### src/rtl/calc_entry_fsm.sv
// Purpose: operand/operation entry sequencer for the four-function calculator; captures the ALU result (optional CALC_DIV_EN adds divide mode and a divide-by-zero guard).
// Latency: an accepted enter updates its register and phase after that edge; the result is captured one SETTLE cycle after operand b is latched.
// Backpressure: none; an enter in GET_A/GET_OP/GET_B/SHOW is accepted on the same cycle, an enter during SETTLE is dropped, and clear always wins over enter.
module calc_entry_fsm #(
    parameter int DATA_W = 4,
    parameter int RES_W  = 8
) (
    input  logic              clk,
    input  logic              rst,
    input  logic [DATA_W-1:0] sw,
    input  logic              enter,
    input  logic              clear,
    output logic [DATA_W-1:0] alu_a,
    output logic [DATA_W-1:0] alu_b,
    output logic [3:0]        alu_mode,
    input  logic [RES_W-1:0]  alu_out,
    input  logic              alu_neg,
    output logic [RES_W-1:0]  result,
    output logic              result_neg,
    output logic              result_valid,
    output logic              err,
    output logic [2:0]        phase
);

    typedef enum logic [2:0] {
        GET_A  = 3'd0,
        GET_OP = 3'd1,
        GET_B  = 3'd2,
        SETTLE = 3'd3,
        SHOW   = 3'd4
    } state_t;

    state_t state;

    // The display indicators see the state register directly.
    assign phase = state;

    // Mode codes the ALU understands in this build.
    function automatic logic op_ok(input logic [DATA_W-1:0] code);
        logic ok;
        ok = (code == DATA_W'(1)) || (code == DATA_W'(2)) || (code == DATA_W'(3));
`ifdef CALC_DIV_EN
        ok = ok || (code == DATA_W'(4));
`endif
        return ok;
    endfunction

    // Entry sequencing, result capture and error flag, all in one registered process.
    always_ff @(posedge clk) begin
        if (rst || clear) begin
            alu_a        <= '0;
            alu_b        <= '0;
            alu_mode     <= '0;
            result       <= '0;
            result_neg   <= 1'b0;
            result_valid <= 1'b0;
            err          <= 1'b0;
            state        <= GET_A;
        end else begin
            case (state)
                GET_A: begin
                    if (enter) begin
                        alu_a <= sw;
                        err   <= 1'b0;
                        state <= GET_OP;
                    end
                end
                GET_OP: begin
                    if (enter) begin
                        if (op_ok(sw)) begin
                            alu_mode <= 4'(sw);
                            err      <= 1'b0;
                            state    <= GET_B;
                        end else begin
                            // Unknown code: keep the old mode and wait for a valid one.
                            err <= 1'b1;
                        end
                    end
                end
                GET_B: begin
                    if (enter) begin
`ifdef CALC_DIV_EN
                        if ((alu_mode == 4'd4) && (sw == '0)) begin
                            // Divisor of zero is refused; operand b stays as it was.
                            err <= 1'b1;
                        end else begin
                            alu_b <= sw;
                            err   <= 1'b0;
                            state <= SETTLE;
                        end
`else
                        alu_b <= sw;
                        err   <= 1'b0;
                        state <= SETTLE;
`endif
                    end
                end
                SETTLE: begin
                    // ALU has had a full cycle with the final operands; take its answer.
                    result       <= alu_out;
                    result_neg   <= alu_neg;
                    result_valid <= 1'b1;
                    state        <= SHOW;
                end
                SHOW: begin
                    if (enter) begin
                        // New calculation chained off the switch value; old result stays visible but invalid.
                        alu_a        <= sw;
                        result_valid <= 1'b0;
                        state        <= GET_OP;
                    end
                end
                default: begin
                    state <= GET_A;
                end
            endcase
        end
    end

endmodule

### config.mk
export PLATFORM = ihp-sg13g2
export DESIGN_NAME = calc_entry_fsm
export DESIGN_NICKNAME = d
export VERILOG_FILES = /design/src/rtl/calc_entry_fsm.sv
export SDC_FILE = /design/constraint.sdc
export NUM_CORES = 1
export LEC_CHECK = 0
export BUFFER_PORTS_ARGS = -buffer_cell sg13g2_buf_2
export CAP_MARGIN = 20
export CORE_UTILIZATION = 52
export CTS_BUF_LIST = sg13g2_buf_4
export CTS_CLUSTER_SIZE = 5
export DETAILED_ROUTE_END_ITERATION = 12
export HOLD_SLACK_MARGIN = 0.06
export PLACE_DENSITY = 0.87
export RECOVER_POWER = 50
export SLEW_MARGIN = 20
export SYNTH_ARGS = -nofsm -noshare
export SYNTH_HDL_FRONTEND = slang
export SYNTH_SLANG_ARGS = --single-unit
### constraint.sdc
create_clock -name clk -period 1.1 [get_ports clk]
set_clock_uncertainty 0.1 [all_clocks]
set_input_delay 0.11 -clock clk [delete_from_list [all_inputs] [get_ports clk]]
set_output_delay 0.11 -clock clk [all_outputs]
set_load 0.005 [all_outputs]
Word level (Yosys, flattened, before mapping)
Index checks and enable logic that the tools add are counted.

Add/subtract/negate cells: 0. $mul: 0. Div/mod/pow operators: 0. Magnitude comparators: 0. Equal/unequal tests: 13. Shift operators: 0. Mux-type cells: 10. Bitwise operators: 0. Reductions and logical operators: 14.

Operator list (count): 2-to-1 mux 3 bit (4); one-hot mux 3 bit (4 select lines) (1); == test 4 x 2 -> 1 bit, second input constant (2); inequality test 2 bit, second input constant (4); == test 3 x 2 -> 1 bit, second input constant (2); AND reduction 2 bit (3); AND reduction 3 bit (2); == test 4 x 1 -> 1 bit, second input constant (1); inequality test 2 x 1 -> 1 bit, second input constant (2); one-hot mux 1 bit (2 select lines) (2); AND reduction 4 bit (1); nonzero test 2 bit (2); OR reduction 2 bit (2); == test 3 x 1 -> 1 bit, second input constant (1); == test 3 bit, second input constant (1); logical NOT 3 bit (1); logical OR 1 bit (3); 2-to-1 mux 1 bit (3).

Flip-flop bits (word level): 26. Bits in latches: 0. Bits in writable memories: 0. ROM bits: 0. Memories: 0.

Depth between registers and ports, before layout
Gate-level depths: netlist of the first run.

Word-level depth: 6. Mapped depth: 5. Mapped depth without buffers: 4.

Worst setup path before layout of the first run
Ideal clock, no wire load.

Path kind: reg-to-reg. Start point: reg state[0] (netlist: phase[0]). End point: reg alu_mode[0]. Arrival: 0.803 ns. Path slack: 0.077 ns. Cell stages (with the launch flop): 5. Path buffers: 0. Clock period less this slack: 1.023 ns. Cell sequence: dfrbpq_1 > nor2b_2 > nand4_1 > mux2_1 > nor2b_1.

Word-level cells in the longest chain between the ends: 2.

Ends and longest elaborated chain: start, declared (line 33) `state_t state;`; start signal, assigned (line 58) `state <= GET_A;`; start signal, assigned (line 65) `state <= GET_OP;`; start signal, assigned (line 73) `state <= GET_B;`; == test 3 x 1 -> 1 bit (line 60) `case (state)`; AND reduction 3 bit (no source line); end signal, assigned (line 71) `alu_mode <= 4'(sw);`; end, declared (line 15) `output logic [3:0] alu_mode,`.

No other way between the ends. A chain may end at the register's enable or synchronous reset.

Worst setup path after layout of the first run
Start point: reg state[1] (netlist: phase[1]). End point: reg alu_b[2].

Word-level cells in the longest chain between the ends: 2.

Ends and longest elaborated chain: == test 3 x 2 -> 1 bit (line 60); AND reduction 2 bit (no source line); end signal, assigned (line 92) `alu_b <= sw;`; end, declared (line 14) `output logic [DATA_W-1:0] alu_b,`.

No other way between the ends.

==> results.txt, run 1 <==
----------------------------------------------------
[Critical path]
  Worst Path Class, Setup ... flop to flop
  Highest fanout seen on the critical path ... 6
  Library cell contributing the largest single delay on the critical path ... dfrbpq_1
  Worst path required time ... 1080 ps
  Arrival time of the worst setup path ... 1060 ps
  Delay contributed by the slowest stage of the critical path ... 270 ps
  Cells along the critical path ... nor2b_2, nand2b_1, buf_4, mux2_1, nor2b_1
  Sum of buffers and inverters on the critical path ... 1
  Crit. path cell count ... 5
  Worst Setup Start Kind ... flop
  Delay-heaviest family, CP ... simple AND/OR/NAND/NOR gates
  Cell depth of the worst flop-to-flop path ... 5
  Category of the worst setup path capture point ... flop

[Drt]
  Vias post-DR ... 1091
  Total routed wirelength ... 4.79 mm
  # DRC ... 0
  Vias per cell ... 5.12
  Post-route ant nets ... 0
  Wire length per cell ... 22.5 um
  Drt pass-1 iters ... 4
  Detailed Route Iter0 Violations ... 131

[Cells and area]
  # diodes ... 0
  Post-layout nets ... 230
  Share of final-layout standard cells stronger than drive strength 1 ... 16.4%
  Layout overhead on the synthesized area ... 40.9%
  Post-route cell area ... 0.00302 mm^2

[Floorplanning]
  Number of well taps ... 0
  # IOs ... 43
  Core Footprint ... 0.00386 mm^2
  Die height ... 99.2 um
  Die Outline Area ... 0.00983 mm^2
  Rows ... 16
  X dimension of the die ... 99.2 um
  Initial Util ... 55.5%

[Global route]
  Maximum number of pins on one net before global-route repair ... 9
  Number of global-route vias before repair ... 1143
  Congestion Overflow GR ... 0
  Number of antenna violations at the first check in global routing ... 0
  Overall fraction of global-route tracks in use ... 7.14%
  Global-route wire length before repair ... 7.37 mm

[Placement]
  Detailed placer's ending HPWL ... 3.61 mm
  Final estimated routing congestion in global placement ... 0.474
  Post-DP Area ... 0.00272 mm^2
  Count of buffers from port buffering ... 42

[Timing]
  Number of hold-slack violations in the final timing report ... 0
  Max Transition Viols Final ... 0
  Slew at the pin with the worst max-slew slack ... 201 ps
  Max-fanout violation count ... 0
  Worst slew margin relative to its limit ... 92.0%
  Total setup violations reported at the end of the flow ... 0
  Top achievable clock speed ... 923 MHz
  Minimum clock period after layout ... 1080 ps
  Setup TNS Final ... 0 ps
  Fraction of the cycle the final worst path needs ... 98.4%

[Synth]
  Xor-xnor portion of the synthesized cell area ... 0%
  Number of warning messages in the yosys log ... 1
  Dominant combinational cell family by area after synthesis ... simple AND/OR/NAND/NOR gates
  Share of the yosys chip area belonging to registers ... 59.5%
  Post-Syn Area ... 0.00214 mm^2
  Count of state elements after synthesis ... 26
  Cell variety after synth ... 21
  Area fraction in compound gates after synthesis ... 8.14%
  Proportion of synthesized area in mux cells ... 5.08%
  Simple-gate area share of the yosys netlist ... 23.3%
  Number of instances in the synthesized netlist ... 119
  Mapped Avg Cell Area ... 18.0 um^2

[Worst hold path]
  Path category of the worst min-delay check ... input port to flop
  Depth of the worst hold-timing path ... 4

[CTS]
  CTS tree ... built
  Number of clock buffers inserted by TritonCTS ... 5
  Root buffer cell ... buf_4
  Maximum buffer depth of the clock tree ... 2
  Clock-pin slew on the worst setup and hold paths ... 50 ps
  TritonCTS sink count ... 26
  Clock insertion delay at the later pin of the skew report ... 200 ps
  H-tree depth reported by CTS ... 2

[Pwr]
  Leak Pwr ... 0.0704 uW
  Largest voltage drop on the vdd net ... 7.65 mV
  Power density over cell area ... 589 mW/mm^2

[Run]
  Max-cap violations ... 0

[Run status]
  Outcome ... finished, final reports clean

----------------------------------------------------
## cell usage after synthesis
cell type  number  area share (%)
mux2_1          6             5.1
buf_1           4             1.4
a21oi_1        15             6.4
nand2_1        29             9.8
nand2b_1        2            0.85
nand4_1         2             1.0
buf_8           1             1.1
dfrbpq_1       26              59
nor2b_2         2             1.2
nor3_1          2            0.85
a221oi_1        2             1.4
nor2_1          3             1.0
inv_1           2            0.51
and2_1          5             2.1
o21ai_1         1            0.42
or2_1           2            0.85
nor2b_1         9             3.8
buf_4           1            0.68
nand3_1         3             1.3
nor2_2          1            0.51
tiehi           1            0.34
## logic make-up after synthesis
kind of cell | Yosys count
flip-flops | 26
multiplexers | 6
AO/OA/AOI/OAI | 18
buffers and inverters | 8
other | 1
AND/OR/NAND/NOR | 60
## registers in the layout, indices dropped and copies added (netlist names)
| name | cells |
|---|---|
| alu_a | 4 |
| alu_b | 4 |
| alu_mode | 4 |
| err | 1 |
| phase | 3 |
| result | 8 |
| result_neg | 1 |
| result_valid | 1 |
## per-stage QoR
step	power [uW]	setup WS (ps)	hold WS (ps)	std cells	utilization, %
after CTS	1780	32.7	71.8	211	78.4
after detailed placement	1390	23.6	168	190	70.3
final	1780	17.1	90.4	213	78.1
after global placement	1380	79.6	163	190	70.3
after floorplan	1350	76.8	111	144	-
after global routing	1840	-25.9	87.5	213	78.1
## layout by cell type, fill, tap and decap left out, drive strengths merged
cell and n:
a21oi 15, a221oi 2, and2 5, buf 60, dfrbpq 26, dlygate4sd3 13, inv 4, mux2 6
nand2 29, nand2b 2, nand3 3, nand4 2, nor2 4, nor2b 11, nor3 2, o21ai 1
or2 2, tiehi 26
## layout make-up
cell class	count	area, um^2
sequential	26	1280
fill	173	844
multi-input combinational	84	795
timing repair buffer	68	662
tie	26	189
clock buffer	5	72.6
clock inverter	2	10.9
inverter	2	10.9
## where the power goes
group | total (uW) | switching (uW) | internal, uW
Combinational | 116 | 57.2 | 59.1
Sequential | 1290 | 3.25 | 1280
Clock | 376 | 202 | 174
Total | 1780 | 262 | 1520
## final timing paths
path | startpoint | end | slack, ps
worst max-delay path | phase[1]$_SDFFE_PP0P_ | alu_b[2]$_SDFFE_PP0P_ | 20
worst min-delay path | enter | phase[2]$_SDFFE_PP0P_ | 90
worst max register to register | phase[1]$_SDFFE_PP0P_ | alu_b[2]$_SDFFE_PP0P_ | 20
worst min register to register | alu_mode[2]$_SDFFE_PP0P_ | alu_mode[2]$_SDFFE_PP0P_ | 180
## worst min-delay path, delay by kind of cell
kind	cells	cell delay (ps)
AND/OR/NAND/NOR	2	100
buffers and inverters	1	90
AO/OA/AOI/OAI	1	60
## repair_timing
action | 4_1_cts | 5_1_grt
endpoints found under the hold margin | 13 | 0
gates resized for setup | 0 | 6
setup buffers | 1 | 2
pin swaps | 0 | 1
setup endpoints to repair | 1 | 10
hold buffers | 13 | 0
## metal layers
layer | vias up | GRT usage [%] | routed length (um)
Metal4 | 0 | 0 | 61
Metal1 | 576 | - | -
Metal5 | - | 0 | 0
Metal3 | 18 | 9.16 | 1810
Metal2 | 497 | 20.9 | 2910
Power figures use the tool's default switching activity.
==> run 2, diff against run 1 <==
Settings changed: ABC_AREA from default to 1, PLACE_DENSITY 0.87 to 0.86.
==> run 2 against run 1 <==
Sequential power barely moved. Non-clock buffer count fell by 4. Highest routed layer unchanged. Count of clock-buffer cells in the layout did not move. Synthesized area rose by 3.9%.
==> results.txt, run 2 <==
----------------------------------------------------
[Placement]
  Detailed placer's ending HPWL ... 3.46 mm (-4.3%)
  Count of buffers from port buffering ... 42 (unchanged)
  Post-DP Area ... 0.00278 mm^2 (+2.3%)
  Final estimated routing congestion in global placement ... 0.527 (+11%)

[Cells and area]
  Layout overhead on the synthesized area ... 38.3%
  Post-route cell area ... 0.00308 mm^2 (+2.0%)
  Post-layout nets ... 247 (+7.4%)
  Share of final-layout standard cells stronger than drive strength 1 ... 17.4% (+0.96 points)
  Commonest cells after routing, fill and taps aside ... 28 x buf_1, 26 x dfrbpq_1, 26 x tiehi
  Filler cells ... 179 (+3.5%)
  Largest reg by FF count ... result
  Flip-flop count of the largest register after layout ... 8 (unchanged)
  # diodes ... 0 (unchanged)
  Most common library cell in the layout ignoring fill and taps ... buf_1

[Synth]
  Largest area contributor in the netlist ... dfrbpq_1
  Count of state elements after synthesis ... 26 (unchanged)
  Mapped Avg Cell Area ... 16.1 um^2 (-10%)
  Top cell type's share of synthesized area ... 57.3% (-2.2 points)
  Number of instances in the synthesized netlist ... 138 (+16%)
  Area contributors post-synth ... dfrbpq_1 57%, a21oi_1 6.9%, o21ai_1 5.7%
  Post-Syn Area ... 0.00222 mm^2 (+3.9%)
  Cell variety after synth ... 21 (unchanged)
  Share of the yosys chip area belonging to registers ... 57.3% (-2.2 points)
  Ranking of synthesized cells by instance count ... 26 x dfrbpq_1, 20 x inv_1, 17 x a21oi_1, 15 x nor2_1, 14 x o21ai_1
  Number of warning messages in the yosys log ... 1 (unchanged)
  Cell with the most instances after synthesis ... dfrbpq_1
  Commonest register cell after synthesis ... dfrbpq_1

[CTS]
  H-tree depth reported by CTS ... 2 (unchanged)
  CTS tree ... built
  Clock-pin slew on the worst setup and hold paths ... 50 ps (about the same)
  Clock insertion delay at the later pin of the skew report ... 190 ps (about the same)
  Root buffer cell ... buf_4
  Number of clock buffers inserted by TritonCTS ... 5 (unchanged)
  Maximum buffer depth of the clock tree ... 2 (unchanged)
  TritonCTS sink count ... 26 (unchanged)

[Timing]
  Top achievable clock speed ... 952 MHz (+3.1%)
  Setup TNS Final ... 0 ps (unchanged)
  Worst slew margin relative to its limit ... 92.4% (+0.46 points)
  Unrepaired setup endpoints after global routing ... false
  Max Transition Viols Final ... 0 (unchanged)
  Total setup violations reported at the end of the flow ... 0 (unchanged)
  Fraction of the cycle the final worst path needs ... 95.5% (-2.9 points)
  Max-fanout violation count ... 0 (unchanged)
  Number of hold-slack violations in the final timing report ... 0 (unchanged)
  Slew at the pin with the worst max-slew slack ... 190 ps (-11.4 ps)
  Minimum clock period after layout ... 1050 ps (-32.1 ps)

[Pwr]
  Largest voltage drop on the vdd net ... 5.31 mV (-31%)
  Leak Pwr ... 0.0693 uW (-1.6%)
  Power density over cell area ... 579 mW/mm^2 (-1.8%)

[Worst hold path]
  Path category of the worst min-delay check ... input port to flop

[Critical path]
  Crit. path cell count ... 6 (+1)
  Delay-heaviest family, CP ... buffers and inverters
  Delay contributed by the slowest stage of the critical path ... 360 ps (+90 ps)
  Worst Path Class, Setup ... input port to flop
  Highest fanout seen on the critical path ... 8 (+2)
  Worst Setup EP ... result[0]$_SDFFE_PP0P_
  Endpoint of the worst-slack reg-to-reg timing path ... result[0]$_SDFFE_PP0P_
  Category of the worst setup path capture point ... flop
  Cell depth of the worst flop-to-flop path ... 5 (unchanged)
  Worst Setup Start Kind ... input port
  Sum of buffers and inverters on the critical path ... 3 (+2)
  Library cell contributing the largest single delay on the critical path ... dlygate4sd3_1
  Worst path required time ... 1070 ps (about the same)
  Arrival time of the worst setup path ... 1020 ps (-40 ps)
  Reg-to-reg setup timing slack ... 70 ps (+50 ps)
  Cells along the critical path ... dlygate4sd3_1, buf_2, nor2_2, buf_4, o21ai_1, a21oi_1
  RR Startpoint ... phase[1]$_SDFFE_PP0P_
  Worst setup path start ... clear

[Run status]
  Outcome ... finished, final reports clean

[Drt]
  Routed wl Metal3 ... 1.68 mm (-7.3%)
  Drt pass-1 iters ... 4 (unchanged)
  Post-route ant nets ... 0 (unchanged)
  # DRC ... 0 (unchanged)
  Length of routed wiring on Metal2 ... 2.54 mm (-13%)
  Vias per cell ... 4.89 (-4.6%)
  Vias post-DR ... 1124 (+3.0%)
  Metal4 wire len ... 177 um (+190%)
  Wire length per cell ... 19.1 um (-15%)
  Total routed wirelength ... 4.39 mm (-8.2%)
  Detailed Route Iter0 Violations ... 59 (-55%)

[Floorplanning]
  Rows ... 16 (unchanged)
  Die Outline Area ... 0.0101 mm^2 (+2.5%)
  Die height ... 100 um (+1.3%)
  X dimension of the die ... 100 um (+1.3%)
  Number of well taps ... 0 (unchanged)
  Initial Util ... 56.8% (+1.3 points)
  # IOs ... 43 (unchanged)
  Core Footprint ... 0.00392 mm^2 (+1.5%)

[Global route]
  Maximum number of pins on one net before global-route repair ... 9 (unchanged)
  Congestion Overflow GR ... 0 (unchanged)
  Metal4 track demand over resource in global routing ... 0% (unchanged)
  Global-route wire length before repair ... 7.24 mm (-1.8%)
  Number of global-route vias before repair ... 1159 (+1.4%)
  GR Layer Usage Metal3 ... 9.01% (-0.16 points)
  Most utilized layer in the global route result ... Metal2
  Overall fraction of global-route tracks in use ... 6.70% (-0.44 points)
  Number of antenna violations at the first check in global routing ... 0 (unchanged)
  Metal2 global-route usage ... 19.1% (-1.8 points)

[Run]
  Max-cap violations ... 0 (unchanged)

----------------------------------------------------
==> run 2: changes by cell type after synthesis, sizes merged, moves of 5 or more <==
cell   previous run  this run
o21ai             1        14
nor2              4        21
inv               2        24
mux2              6         0
and2              5         0
nor3              2         7
nor2b            11         2
nand2            29        12
==> run 2: worst min path at each step <==
stage | startpoint | end | slack, ps | depth (start not counted)
6_report | enter | phase[0]$_SDFFE_PP0P_ | 80 | 3
5_1_grt | enter | phase[0]$_SDFFE_PP0P_ | 90 | 3
4_1_cts | enter | phase[0]$_SDFFE_PP0P_ | 80 | 3
3_5_place_dp | alu_mode[2]$_SDFFE_PP0P_ | alu_mode[2]$_SDFFE_PP0P_ | 180 | 1
3_3_place_gp | alu_mode[3]$_SDFFE_PP0P_ | alu_mode[3]$_SDFFE_PP0P_ | 170 | 1
2_1_floorplan | alu_out[3] | result[3]$_SDFFE_PP0P_ | 110 | 2
==> run 2: cell families (layout without fill, tap and decap cells) <==
kind of cell | Yosys count | after routing | synth area share, %
AND/OR/NAND/NOR | 52 | 52 | 20.7
buffers and inverters | 28 | 95 | 9.05
other | 1 | 26 | 0.326
flip-flops | 26 | 26 | 57.3
AO/OA/AOI/OAI | 31 | 31 | 12.6
==> run 2: cell type report <==
class,instances,area (um^2),area share (%)
clock inverter,2,10.9,0.354
clock buffer,5,72.6,2.36
sequential,26,1270,41.4
multi-input combinational,83,742,24.1
timing repair buffer,64,644,20.9
tie,26,189,6.13
inverter,24,145,4.72
==> run 2: routing by layer <==
layer	part of all wire, %	vias up
Metal2	58	470
Metal5	0	-
Metal4	4.0	0
Metal3	38	34
Metal1	-	620
==> run 2: worst min-delay path: stages <==
cell     delay, ps
buf_2          100
o21ai_1        100
nor2_1          40
==> run 2: timing repair <==
| item | 4_1_cts | 5_1_grt |
|---|---|---|
| hold endpoints to repair | 17 | 0 |
| setup buffers | 0 | 1 |
| setup endpoints to repair | 0 | 4 |
| gates resized for setup | 0 | 2 |
| hold buffers | 15 | 0 |
==> run 2: report_power, final <==
part / total, uW / switching, uW / internal, uW
Combinational: 123 / 60.9 / 62.3
Clock: 368 / 194 / 173
Sequential: 1290 / 4.22 / 1290
==> run 2: metrics by stage <==
step | total power, uW | hold slack, ps | cells | worst slack, ps | util (%)
after floorplan | 1360 | 109 | 163 | 263 | -
after CTS | 1790 | 77.9 | 229 | 36.7 | 79.3
after detailed placement | 1400 | 175 | 207 | 93.7 | 70.9
after global routing | 1840 | 91.4 | 230 | 8.89 | 78.5
after global placement | 1390 | 174 | 207 | 157 | 70.9
final | 1780 | 81.7 | 230 | 49.2 | 78.5
